[config.mk]
export PLATFORM = asap7
export DESIGN_NAME = baud_autodetect
export DESIGN_NICKNAME = d
export VERILOG_FILES = /design/src/rtl/baud_autodetect.sv
export SDC_FILE = /design/constraint.sdc
export NUM_CORES = 1
export LEC_CHECK = 0
export BUFFER_PORTS_ARGS = -buffer_cell BUFx4_ASAP7_75t_R
export CORE_MARGIN = 1
export CORE_UTILIZATION = 25
export CORNER = TC
export DETAILED_ROUTE_END_ITERATION = 7
export PLACE_DENSITY = 0.47
export SLEW_MARGIN = 15
export SYNTH_ARGS = -nofsm -noshare
export SYNTH_HDL_FRONTEND = slang
export SYNTH_SLANG_ARGS = --single-unit
[constraint.sdc]
# times in ps, capacitances in fF
create_clock -name clk -period 430 [get_ports clk]
set_clock_uncertainty 5 [all_clocks]
set_input_delay 43 -clock clk [delete_from_list [all_inputs] [get_ports clk]]
set_output_delay 43 -clock clk [all_outputs]
set_load 2 [all_outputs]
[src/rtl/baud_autodetect.sv]
// Auto-baud controller: measures a 0x55 sync character on rx and derives the
// 16x-oversampling divisor for the UART baud generator.
module baud_autodetect #(
    parameter int DVSR_W       = 11,
    parameter int CNT_W        = 20,
    parameter int DEFAULT_DVSR = 650
) (
    input  logic              clk,
    input  logic              reset_n,
    input  logic              rx,
    input  logic              start,
    output logic [DVSR_W-1:0] dvsr,
    output logic              locked,
    output logic              busy,
    output logic              done,
    output logic              error
);

    localparam int Q_W = CNT_W - 6;

    localparam logic [2:0] IDLE       = 3'd0;
    localparam logic [2:0] WAIT_START = 3'd1;
    localparam logic [2:0] MEASURE    = 3'd2;
    localparam logic [2:0] STOP       = 3'd3;
    localparam logic [2:0] SUCCESS    = 3'd4;
    localparam logic [2:0] FAIL       = 3'd5;

    localparam logic [CNT_W-1:0] CNT_MAX = '1;

    logic             rx_meta;
    logic             rx_s;
    logic             rx_prev;
    logic             fall;
    logic             rise;

    logic [2:0]       state;
    logic [CNT_W-1:0] cnt;
    logic [CNT_W-1:0] t_meas;
    logic [2:0]       fcnt;

    logic [CNT_W:0]   t_round;
    logic [Q_W-1:0]   q;
    logic [31:0]      q_ext;
    logic             q_ok;
    logic [DVSR_W-1:0] dvsr_new;
    logic [CNT_W-1:0] stop_limit;

    // Synchronizer flops reset to the idle line level so release never fakes an edge.
    always_ff @(posedge clk or negedge reset_n) begin
        if (!reset_n) begin
            rx_meta <= 1'b1;
            rx_s    <= 1'b1;
            rx_prev <= 1'b1;
        end else begin
            rx_meta <= rx;
            rx_s    <= rx_meta;
            rx_prev <= rx_s;
        end
    end

    assign fall = rx_prev & ~rx_s;
    assign rise = ~rx_prev & rx_s;

    // Divide eight bit periods by 128 (8 bits x 16 oversampling) with rounding.
    always_comb begin
        t_round    = {1'b0, t_meas} + (CNT_W + 1)'(64);
        q          = Q_W'(t_round >> 7);
        q_ext      = 32'(q);
        q_ok       = (q_ext >= 32'd2) && (q_ext <= (32'd1 << DVSR_W));
        dvsr_new   = DVSR_W'(q - Q_W'(1));
        stop_limit = t_meas >> 2;
    end

    always_ff @(posedge clk or negedge reset_n) begin
        if (!reset_n) begin
            state  <= IDLE;
            cnt    <= '0;
            fcnt   <= '0;
            t_meas <= '0;
            dvsr   <= DVSR_W'(DEFAULT_DVSR);
            locked <= 1'b0;
        end else begin
            case (state)
                IDLE: begin
                    if (start) begin
                        locked <= 1'b0;
                        state  <= WAIT_START;
                    end
                end

                WAIT_START: begin
                    if (fall) begin
                        cnt   <= '0;
                        fcnt  <= 3'd1;
                        state <= MEASURE;
                    end
                end

                // The fifth falling edge closes an eight-bit-period window.
                MEASURE: begin
                    if (fall && (fcnt == 3'd4)) begin
                        t_meas <= cnt;
                        cnt    <= '0;
                        state  <= STOP;
                    end else begin
                        if (cnt != CNT_MAX) begin
                            cnt <= cnt + CNT_W'(1);
                        end
                        if (fall) begin
                            fcnt <= fcnt + 3'd1;
                        end
                        if (cnt == CNT_MAX) begin
                            state <= FAIL;
                        end
                    end
                end

                // The stop bit must rise within a quarter of the measured window.
                STOP: begin
                    if (cnt != CNT_MAX) begin
                        cnt <= cnt + CNT_W'(1);
                    end
                    if (rise && (cnt <= stop_limit)) begin
                        if (q_ok) begin
                            dvsr   <= dvsr_new;
                            locked <= 1'b1;
                            state  <= SUCCESS;
                        end else begin
                            state <= FAIL;
                        end
                    end else if (cnt > stop_limit) begin
                        state <= FAIL;
                    end
                end

                SUCCESS: state <= IDLE;
                FAIL:    state <= IDLE;
                default: state <= IDLE;
            endcase
        end
    end

    assign busy  = (state != IDLE);
    assign done  = (state == SUCCESS);
    assign error = (state == FAIL);

endmodule

Word level (Yosys, flattened, before mapping)
Index checks and enable logic that the tools add are counted. W data, S select, Z words.

Register bits: 61. Bits of input ports: 4. Logic and storage cells: 71.

$add $sub $neg: 4. $lt $le $gt $ge: 4. Equal/unequal tests: 16. Mux-type cells: 20. Bitwise logic cells: 4. Reductions and logical operators: 14.

Operators with widths (number): $mux W20 (3); $pmux W20 S3 (1); $mux W3 (9); $add A20 B7 Y21 const B (1); $add A20 B1 Y20 const B (1); $eq A20 B20 Y1 const B (1); $gt A20 B18 Y1 (1); $le A20 B18 Y1 (1); $ne A20 B20 Y1 const B (1); $ge A14 B2 Y1 const B (1); $le A14 B12 Y1 const B (1); $ne A2 B2 Y1 const B (6); $pmux W3 S4 (1); $reduce_and A4 Y1 (3); $sub A11 B1 Y11 const B (1); $eq A3 B3 Y1 const B (3); $eq A3 B2 Y1 const B (2); $ne A3 B3 Y1 const B (2); $pmux W3 S2 (1); $reduce_bool A3 Y1 (2); $mux W1 (4); $reduce_and A2 Y1 (2); $reduce_bool A2 Y1 (2); $add A3 B1 Y3 const B (1); 7 further kinds (11).

Longest topological paths before layout
Gate-level depths: netlist of run 1.

Depth in word-level cells: 6. Gate-level depth with buffers: 10.

Worst setup path after synthesis of run 1
No wires, ideal clock.

Path kind: register to register. Start: register t_meas[11]. End: register dvsr[0]. Setup time: 18.8 ps. Arrival: 359.2 ps. Data required time: 406.2 ps. Path slack: 47.1 ps. Stages on the path, launching flop included: 11. Buffers on the path: 2. Path through: DFFASRHQNx1 -> BUFx2 -> OR4x1 -> OR4x1 -> XOR2x2 -> NAND3x1 -> AO21x1 -> AO211x2 -> BUFx4f -> NAND2x1 -> OA21x2.

Word-level cells in the longest chain between the ends: 4. Elaborated cells between the ends (all ways): 7.

RTL lines: start, declared (line 38) `logic [CNT_W-1:0] t_meas;`; start signal, assigned (line 102) `t_meas <= cnt;`; $add A20 B7 Y21 (line 66) `t_round = {1'b0, t_meas} + (CNT_W + 1)'(64);`; $ge A14 B2 Y1 or $le A14 B12 Y1 (tied branches) (line 69) `q_ok = (q_ext >= 32'd2) && (q_ext <= (32'd1 << DVSR_W));`; $logic_and A1 B1 Y1 (line 69); $reduce_and A3 Y1 (no source line) *; end signal, assigned (line 80) `dvsr <= DVSR_W'(DEFAULT_DVSR);`; end signal, assigned (line 125) `dvsr <= dvsr_new;`; end, declared (line 12) `output logic [DVSR_W-1:0] dvsr,`.

Mark *: on every way between the ends. The rest lies on a longest branch, timed or not. A chain may end at the register's enable or synchronous reset.

Worst setup path in the final report of run 1
Start: register t_meas[9]. End: register dvsr[2].

Word-level cells in the longest chain between the ends: 4. Elaborated cells between the ends (all ways): 8.

RTL lines (line): $add A20 B7 Y21 (66); $ge A14 B2 Y1 or $le A14 B12 Y1 (tied branches) (69); $logic_and A1 B1 Y1 (69); $reduce_and A3 Y1 (no source line).

Parallel ways exist; a longest one is shown, timed or not.

==> results by group, run 1 <==
Run status
  • Status: finished, final reports clean

Route
  • DR pass1 iterations: 2
  • Iter 0 DRT Violations: 53
  • WL final: 1080 um
  • DR WL/cell: 1.86 um
  • Antenna-violating nets left: 0
  • Total number of vias: 3,694
  • Number of remaining DRC errors: 0
  • Via density: 6.34

CTS
  • H-tree depth: 3
  • Clk root buf: BUFx4
  • Clock slew at reported path FFs: 20 ps
  • Skew-Pair Late Insertion Delay: 62 ps
  • Clock sink total: 59
  • Max Root-Sink Buffers: 2
  • TritonCTS clock tree: built
  • CTS buffer count: 9
  • Post-CTS setup buffers: 0

Worst setup path
  • Setup crit start kind: flop
  • Worst EP arrival: 452 ps
  • Max FO, Critical Path: 23
  • Worst Path Required: 468 ps
  • Crit path capture type: flop
  • Crit Path Category: reg -> reg

Cells and area
  • Final nets: 478
  • Ant diodes: 0
  • Final design instance area without fill: 63.9 um^2
  • Share of cells above drive strength 1: 34.9%
  • Layout fillers: 1,016
  • Most frequent cells in the layout: DFFASRHQNx1 (59), TIEHIx1 (59), INVx1 (44)
  • Syn-to-layout area delta: 16.0%

Pwr
  • Overall Power: 0.000754 W
  • IR Drop Worst-Case VDD: 2.72 mV
  • Pwr Density: 11,800 mW/mm^2
  • Static leakage: 52.2 nW

Floorplan
  • Die height: 16.8 um
  • IO Pins: 19
  • Die area: 284 um^2
  • Die Span X: 16.8 um
  • FP Rows: 54
  • Starting Density: 25.5%
  • Core footprint: 216 um^2

Global route
  • GR Util All Layers: 4.80%
  • M2 usage: 11.8%
  • Number of global-route vias before repair: 3,433
  • Largest net degree at the start of global routing: 60
  • GRT busiest layer: M2
  • GRT overflow: 0
  • First-pass GRT wire length: 1720 um
  • Grt M4 use: 1.59%
  • M3 usage: 8.94%

STA
  • Final Worst Setup Slack: 16.5 ps
  • Slew headroom: 34.9%
  • Min Clock Period, post-route: 413 ps
  • Fmax: 2.42 GHz
  • Pins Over Slew Limit: 0
  • RSZ-0062 raised after global routing: no
  • Worst-Margin Slew: 208 ps
  • Hold Vio Cnt, Final: 0
  • Setup TNS: 0 ps
  • Setup violations, final: 0
  • Final Cycle Share: 96.2%

Synth
  • Mapped Area: 55.1 um^2
  • Post-synthesis sequential area ratio: 40.6%
  • Post-synthesis cell count: 388
  • Yosys reg bits: 59
  • Async set-reset flop share out of synthesis: 100%
  • Yosys cell types: 43
  • Top FF cell, synth: DFFASRHQNx1
  • Mean Syn Cell Area: 0.142 um^2
  • YS warnings: 1

Job
  • Max cap viols: 0

Placed design
  • Post-DP HPWL: 800 um
  • Port Buffers: 18
  • DP Area: 62.3 um^2
  • Gp weighted congestion: 0.542
  • Pre-CTS WS: 20.6 ps

Worst hold path
  • HP Class: in -> async
-- per-layer routing --
layer  vias up  wire [um]  share of wire, %
M6           0          0                 0
M1        1425          -                 -
M4          12         56               5.2
M3         103        502                46
M2        2154        508                47
M5           0         14               1.3
M7           -          0                 0
-- synth_stat cells (8+ instances only) --
library cell / instances / area share [%]
AND2x2: 17 / 2.7
OR3x1: 15 / 2.4
NAND2x1: 42 / 6.7
BUFx2: 13 / 1.7
OAI21x1: 11 / 2.3
OR2x2: 12 / 1.9
OA21x2: 35 / 6.5
AND3x1: 17 / 2.7
AO21x1: 12 / 1.9
AOI21x1: 8 / 1.7
XNOR2x2: 28 / 8.2
INVx1: 44 / 3.5
DFFASRHQNx1: 59 / 41
-- through the flow --
step / hold WS (ps) / utilization (%) / std cells
6_report: 3.81 / 29.6 / 583
3_5_place_dp: 42.3 / 28.9 / 568
4_1_cts: 3.54 / 29.6 / 583
5_1_grt: 1.64 / 29.6 / 583
2_1_floorplan: 11.3 / - / 446
3_3_place_gp: 41.8 / 28.9 / 568
-- power by group --
group	switching (W)	internal (W)	leakage (nW)
logic	0.000199	0.000257	41.9
registers	0.0000354	0.000153	8.73
clock network	0.0000540	0.0000552	1.62
total	0.000288	0.000466	52.2
-- flip-flops by register name (all words and copies together), names as in the netlist --
name	flops
cnt	20
dvsr	11
fcnt	3
locked	1
rx_meta	1
rx_prev	1
rx_s	1
state	3
t_meas	18
-- critical path, stage by stage (launching register included) --
cell,delay (ps)
DFFASRHQNx1,90
XNOR2x2,45
OA211x2,38
AND5x1,27
OA221x2,26
OR5x1,50
AO211x2,59
NAND2x1,25
OA21x2,25
-- layout make-up --
cell class	instances	area [um^2]	area share (%)
Multi-Input combinational cell	264	29.1	45.5
Sequential cell	59	22.4	35.0
Timing Repair Buffer	37	3.46	5.41
Tap cell	108	3.15	4.93
Tie cell	59	2.58	4.04
Inverter	44	1.92	3.01
Clock buffer	12	1.34	2.10
-- kinds of logic after synthesis --
kind of cell | after synthesis | synth area share (%)
AO/OA/AOI/OAI | 90 | 19.0
XOR/XNOR | 31 | 9.05
adder cells (fa/ha/maj) | 2 | 0.477
buffers and inverters | 64 | 6.49
flip-flops | 59 | 40.6
other | 1 | 0.0794
AND/OR/NAND/NOR | 141 | 24.3
-- what timing repair did --
item,in CTS,in global routing
hold buffers,3,0
endpoints found under the hold margin,2,0
gates resized for setup,0,0
-- worst paths after layout --
| path | start | end | slack, ps | depth (start not counted) |
|---|---|---|---|---|
| setup / recovery | t_meas[9]$_DFFE_PN0P_ | dvsr[2]$_DFFE_PN0P_ | 17 | 8 |
| hold / removal | reset_n | dvsr[8]$_DFFE_PN0P_ | 4 | 1 |
| setup reg to reg | t_meas[9]$_DFFE_PN0P_ | dvsr[2]$_DFFE_PN0P_ | 17 | 8 |
| hold reg to reg | rx_meta$_DFF_PN1_ | rx_s$_DFF_PN1_ | 42 | 1 |
| max in group asynchronous | reset_n | dvsr[1]$_DFFE_PN1P_ | 342 | 1 |
| min in group clk | start | locked$_DFFE_PN0P_ | 10 | 3 |
Power figures use the tool's default switching activity.
==> run 2, diff against run 1 <==
--- a/config.mk
+++ b/config.mk
@@ -5,12 +5,14 @@
 export SDC_FILE = /design/constraint.sdc
 export NUM_CORES = 1
 export LEC_CHECK = 0
+export ABC_AREA = 1
 export BUFFER_PORTS_ARGS = -buffer_cell BUFx4_ASAP7_75t_R
+export CORE_ASPECT_RATIO = 1.1
 export CORE_MARGIN = 1
 export CORE_UTILIZATION = 25
 export CORNER = TC
 export DETAILED_ROUTE_END_ITERATION = 7
-export PLACE_DENSITY = 0.47
+export PLACE_DENSITY = 0.46
 export SLEW_MARGIN = 15
 export SYNTH_ARGS = -nofsm -noshare
 export SYNTH_HDL_FRONTEND = slang
==> run 2 against run 1 <==
  * Power fell by 35%
  * Critical path depth rose by 6
  * Worst setup slack improved by 5.4 ps
  * Clock power rose by 16%
  * Critical path type unchanged
  * Largest cell class unchanged
==> results by group, run 2 <==
CTS
  • Max Root-Sink Buffers: 2
  • CTS buffer count: 9
  • Skew-Pair Late Insertion Delay: 64 ps
  • H-tree depth: 3
  • Clock sink total: 59
  • Clock slew at reported path FFs: 23 ps
  • Clk root buf: BUFx4
  • TritonCTS clock tree: built

Worst hold path
  • HP Class: in -> reg
  • Hold wc startpoint: rx

Floorplan
  • Die area: 345 um^2
  • Starting Density: 25.2%
  • IO Pins: 19
  • Die height: 19.4 um
  • Die Span X: 17.8 um
  • Core footprint: 272 um^2
  • FP Rows: 64

Cells and area
  • Syn-to-layout area delta: 15.0%
  • Most frequent cells in the layout: INVx1 (86), NOR2x1 (68), NAND2x1 (61)
  • Layout fillers: 1,258
  • Share of cells above drive strength 1: 25.6%
  • Final nets: 629
  • Max FFs per register: 20
  • Final Util: 29.0%
  • Most common cell after layout, fill and taps aside: INVx1
  • Ant diodes: 0
  • Largest registers: cnt (20), t_meas (18), dvsr (11)
  • Largest register by flop count: cnt

Pwr
  • Sequential power share: 28.2%
  • Net Switching: 0.000218 W
  • Sw Share: 44.3%
  • Static leakage: 67.0 nW
  • IR Drop Worst-Case VDD: 2.03 mV
  • Clk network pwr share: 25.6%
  • P_int: 0.000274 W
  • Overall Power: 0.000492 W
  • Combinational share of power: 46.2%
  • Pwr Density: 6240 mW/mm^2

Route
  • DR pass1 iterations: 4
  • Wire length on M3: 662 um
  • Iter 0 DRT Violations: 68
  • WL final: 1300 um
  • DR WL/cell: 1.71 um
  • Total number of vias: 4,408
  • Wl on M2: 552 um
  • Antenna-violating nets left: 0
  • Via density: 5.82
  • WL M4: 61 um
  • Number of remaining DRC errors: 0

Run status
  • Status: finished, final reports clean

Placed design
  • Post-DP HPWL: 1030 um
  • Gp weighted congestion: 0.550
  • Port Buffers: 18

Global route
  • Largest net degree at the start of global routing: 60
  • GR Util All Layers: 4.86%
  • Number of global-route vias before repair: 4,223
  • GRT overflow: 0
  • First-pass GRT wire length: 2130 um

Synth
  • Commonest cells in the synthesized netlist: INVx1 (86), NOR2x1 (68), NAND2x1 (61), DFFASRHQNx1 (59), AO21x1 (38)
  • Yosys reg bits: 59
  • Synth top area share: 32.6%
  • Simple-Gate Fraction of Synth Area: 32.5%
  • Mean Syn Cell Area: 0.129 um^2
  • YS warnings: 1
  • Top FF cell, synth: DFFASRHQNx1
  • Post-synthesis sequential area ratio: 32.6%
  • Main combinational cell family by area after synthesis: simple AND/OR/NAND/NOR gates
  • Largest area contributor in the netlist: DFFASRHQNx1
  • Post-synthesis cell count: 530
  • Compound-cell area share of the yosys netlist: 19.8%
  • Mapped Area: 68.6 um^2
  • Post-synthesis xor/xnor area fraction: 5.66%
  • Most frequent cell after synthesis: INVx1
  • Adder-cell share of the synthesized area: 0.766%
  • Ranking of synthesized cells by area: DFFASRHQNx1 (33%), NOR2x1 (8.7%), NAND2x1 (7.8%)
  • Yosys cell types: 37
  • Async set-reset flop share out of synthesis: 100%

STA
  • Setup TNS: 0 ps
  • Final Cycle Share: 94.9%
  • Setup violations, final: 0
  • Fmax: 2.45 GHz
  • RSZ-0062 raised after global routing: no
  • Hold Vio Cnt, Final: 0
  • Slew headroom: 51.3%
  • Final Hold Slack: 14.6 ps
  • Worst-Margin Slew: 156 ps
  • Pins Over Slew Limit: 0
  • Min Clock Period, post-route: 408 ps

Worst setup path
  • Worst EP arrival: 448 ps
  • Reg-to-Reg Start: t_meas[7]$_DFFE_PN0P_
  • Crit Path Category: reg -> reg
  • Max FO, Critical Path: 5
  • Crit path capture type: flop
  • Worst Path Required: 470 ps
  • Worst setup path start: t_meas[7]$_DFFE_PN0P_
  • Setup crit start kind: flop

Job
  • Max cap viols: 0
==> run 2: cell count changes after synthesis, moves of 19 or more <==
| cell | previous run | this run |
|---|---|---|
| OA21x2 | 35 | 10 |
| AO21x1 | 12 | 38 |
| NOR2x1 | 4 | 68 |
| NAND2x1 | 42 | 61 |
| NAND2x2 | 0 | 26 |
| INVx1 | 44 | 86 |
==> run 2: final cells by class <==
class,instances,area [um^2],share of cell area [%]
inverter,89,3.94,4.99
tap,128,3.73,4.73
timing repair buffer,46,4.30,5.45
sequential,59,22.4,28.4
tie,59,2.58,3.27
clock inverter,3,0.248,0.314
clock buffer,13,1.44,1.83
multi-input combinational,361,40.2,51.0
==> run 2: cells by family (layout without fill, tap and decap cells) <==
group | count (synthesis) | count (layout)
compound gates | 113 | 113
xor+xnor | 24 | 24
fa+ha+maj | 4 | 4
buf+inv | 109 | 151
flops | 59 | 59
other cells | 1 | 59
simple gates | 220 | 220
==> run 2: worst paths after layout <==
kind                            slack, ps  depth (start not counted)              endpoint
max in group asynchronous             327                          2     rx_meta$_DFF_PN1_
worst min register to register         43                          1        rx_s$_DFF_PN1_
worst max register to register         22                         14   dvsr[0]$_DFFE_PN0P_
worst min-delay path                   15                          3     rx_meta$_DFF_PN1_
worst max-delay path                   22                         14   dvsr[0]$_DFFE_PN0P_
min in group asynchronous              16                          2  dvsr[10]$_DFFE_PN0P_
==> run 2: worst max-delay path: stages, from the launching register on <==
cell and delay, ps:
DFFASRHQNx1 89, NOR2x2 28, NAND2x2 23, NOR2x2 26, INVx2 19, OAI21x1 22, NAND2x1 17, NAND2x1 27
NOR2x1 21, AOI21x1 20, NAND2x2 16, NOR3x2 21, BUFx6f 27, NAND2x2 12, NAND2x2 10
==> run 2: repair_timing <==
action / CTS / global route
hold endpoints to repair: 1 / 2
endpoints found under the setup margin: 0 / 11
hold buffers: 2 / 1
gates resized for setup: 0 / 0
setup buffers: 0 / 5
==> run 2: metal layers <==
| layer | global-route usage [%] | vias to the layer above | share of wire (%) |
|---|---|---|---|
| M3 | 10.1 | 110 | 51 |
| M2 | 11.0 | 2474 | 43 |
| M4 | 1.63 | 19 | 4.7 |
| M5 | 0.842 | 3 | 1.3 |
| M6 | 0 | 0 | 0.23 |
| M7 | 0 | - | 0 |
| M1 | - | 1802 | - |
==> run 2: power by group through the flow <==
stage / logic [W] / registers [W] / clock network (W)
finish: 0.000227 / 0.000139 / 0.000126
detailed placement: 0.000229 / 0.000142 / 0
global route: 0.000241 / 0.000140 / 0.000136
global placement: 0.000228 / 0.000141 / 0
CTS: 0.000230 / 0.000139 / 0.000130
floorplan: 0.000185 / 0.000137 / 0
==> run 2: metrics by stage <==
stage | cells | setup slack [ps] | cell area (um^2)
finish | 758 | 21.9 | 78.8
global route | 758 | 3.58 | 78.8
CTS | 752 | 1.83 | 78.3
detailed placement | 734 | 3.13 | 76.4
global placement | 734 | 8.95 | 76.4
floorplan | 588 | 61.8 | 71.1
==> run 3, diff against run 2 <==
--- a/config.mk
+++ b/config.mk
@@ -8,11 +8,11 @@
 export ABC_AREA = 1
 export BUFFER_PORTS_ARGS = -buffer_cell BUFx4_ASAP7_75t_R
 export CORE_ASPECT_RATIO = 1.1
-export CORE_MARGIN = 1
+export CORE_MARGIN = 1.5
 export CORE_UTILIZATION = 25
 export CORNER = TC
 export DETAILED_ROUTE_END_ITERATION = 7
-export PLACE_DENSITY = 0.46
+export PLACE_DENSITY_LB_ADDON = 0.2
 export SLEW_MARGIN = 15
 export SYNTH_ARGS = -nofsm -noshare
 export SYNTH_HDL_FRONTEND = slang
==> run 3 against run 2 <==
  * Worst setup slack worse by 1.2 ps
  * Combinational power hardly changed
  * Worst hold slack better by 0.45 ps
  * Largest cell class unchanged
  * Critical path type unchanged
  * Flip-flop and latch count stayed put
  * Die area is 11% higher
  * Critical path depth stayed put
  * Non-clock buffer count is 7 lower
  * Global-route usage is 0.59 points lower
  * Utilization is 0.21 points higher
  * First-iteration DRC count is 4.4% higher
  * Maximum frequency is 0.30% lower
==> results by group, run 3 (same netlist as run 2, synthesis figures left out) <==
Run status
  • Status: finished, final reports clean

CTS
  • Skew-Pair Late Insertion Delay: 64 ps
  • Clock slew at reported path FFs: 22 ps
  • Hold Buf Count CTS: 2
  • Clock sink total: 59
  • Max Root-Sink Buffers: 2
  • CTS buffer count: 9
  • Post_cts resized: 0
  • TritonCTS clock tree: built
  • Post-CTS setup buffers: 0
  • Clk root buf: BUFx4
  • H-tree depth: 3

Cells and area
  • Largest registers: cnt (20), t_meas (18), dvsr (11)
  • Ant diodes: 0
  • Max FFs per register: 20
  • Syn-to-layout area delta: 14.4%
  • Largest register by flop count: cnt
  • Layout fillers: 1,288
  • Most common cell after layout, fill and taps aside: INVx1
  • Share of cells above drive strength 1: 24.6%
  • Final nets: 622
  • Most frequent cells in the layout: INVx1 (86), NOR2x1 (68), NAND2x1 (61)

Worst setup path
  • Worst EP arrival: 449 ps
  • Worst Path Required: 469 ps
  • R2R Setup Slk: 21 ps
  • Worst Reg-to-Reg Cells: 14
  • Crit path capture type: flop
  • Crit Path Category: reg -> reg
  • Critical R2R Capture: dvsr[2]$_DFFE_PN0P_
  • Setup crit start kind: flop
  • Max FO, Critical Path: 11
  • Reg-to-Reg Start: t_meas[6]$_DFFE_PN0P_

Placed design
  • Gp weighted congestion: 0.534
  • Port Buffers: 18
  • Pre-CTS WS: 23.9 ps
  • Post-DP HPWL: 1020 um

Route
  • DR WL/cell: 1.71 um
  • Total number of vias: 4,361
  • WL final: 1280 um
  • Via density: 5.83
  • Iter 0 DRT Violations: 71
  • Antenna-violating nets left: 0
  • DR pass1 iterations: 3
  • Number of remaining DRC errors: 0

Global route
  • GR Util All Layers: 4.27%
  • Number of global-route vias before repair: 4,256
  • Largest net degree at the start of global routing: 60
  • GRT overflow: 0
  • First-pass GRT wire length: 2090 um

STA
  • Final Worst Setup Slack: 20.7 ps
  • Setup TNS: 0 ps
  • Hold Vio Cnt, Final: 0
  • Setup violations, final: 0
  • Fmax: 2.44 GHz
  • Min Clock Period, post-route: 409 ps
  • Worst-Margin Slew: 171 ps
  • Pins Over Slew Limit: 0
  • Final Cycle Share: 95.2%
  • RSZ-0062 raised after global routing: no
  • Slew headroom: 46.4%

Pwr
  • IR Drop Worst-Case VDD: 1.42 mV
  • Pwr Density: 6400 mW/mm^2
  • Static leakage: 66.3 nW

Floorplan
  • Die Span X: 18.8 um
  • Starting Density: 25.6%
  • Die area: 383 um^2
  • Core footprint: 268 um^2
  • Die height: 20.4 um
  • IO Pins: 19
  • FP Rows: 63

Worst hold path
  • HP Class: in -> async

Job
  • Max cap viols: 0
## run 3: report_power, final
| part | switching, W | total [W] | internal, W |
|---|---|---|---|
| clock network | 0.0000619 | 0.000140 | 0.0000782 |
| logic | 0.000138 | 0.000224 | 0.0000858 |
| registers | 0.0000153 | 0.000139 | 0.000123 |
| total | 0.000215 | 0.000502 | 0.000287 |
## run 3: through the flow
| stage | instance area (um^2) | cells | hold WS, ps | utilization, % | power [W] |
|---|---|---|---|---|---|
| 5_1_grt | 78.4 | 748 | 11.1 | 29.2 | 0.000528 |
| 6_report | 78.4 | 748 | 15.0 | 29.2 | 0.000502 |
| 2_1_floorplan | 71.1 | 588 | 11.3 | - | 0.000322 |
| 3_5_place_dp | 76.3 | 730 | 43.3 | 28.5 | 0.000369 |
| 4_1_cts | 78.4 | 747 | 0.363 | 29.2 | 0.000511 |
| 3_3_place_gp | 76.3 | 730 | 43.2 | 28.5 | 0.000368 |
## run 3: cell type report
cell class | instances | area [um^2] | share of cell area [%]
Multi-Input combinational cell | 361 | 40.2 | 51.3
Tap cell | 126 | 3.67 | 4.68
Clock buffer | 13 | 1.74 | 2.21
Inverter | 89 | 3.94 | 5.02
Clock inverter | 2 | 0.160 | 0.204
Timing Repair Buffer | 39 | 3.75 | 4.78
Tie cell | 59 | 2.58 | 3.29
Sequential cell | 59 | 22.4 | 28.5
## run 3: worst max path at each step
stage	end	slack, ps	startpoint
final	dvsr[2]$_DFFE_PN0P_	21	t_meas[6]$_DFFE_PN0P_
after detailed placement	dvsr[2]$_DFFE_PN0P_	24	t_meas[6]$_DFFE_PN0P_
after CTS	dvsr[2]$_DFFE_PN0P_	20	t_meas[6]$_DFFE_PN0P_
after floorplan	locked$_DFFE_PN0P_	62	t_meas[10]$_DFFE_PN0P_
after global routing	dvsr[2]$_DFFE_PN0P_	3	t_meas[6]$_DFFE_PN0P_
after global placement	dvsr[3]$_DFFE_PN1P_	27	t_meas[9]$_DFFE_PN0P_
## run 3: worst max-delay path, cell delays in order (launching register included)
cell and delay, ps:
DFFASRHQNx1 93, NOR2x2 29, NAND2x2 24, NOR2x2 26, INVx2 18, OAI21x1 21, NAND2x1 16, NAND2x1 27
NOR2x1 21, AOI21x1 19, NAND2x2 16, NOR3x2 13, BUFx6f 31, NAND2x2 15, NAND2x2 11
## run 3: per-layer routing
metal	wire (um)	vias to the layer above	share of wire [%]	global-route usage, %
M1	-	1787	-	-
M3	640	112	50	8.51
M2	555	2444	43	9.96
M4	63	18	4.9	1.25
M7	0	-	0	0
M6	0	0	0	0
M5	22	0	1.7	1.07
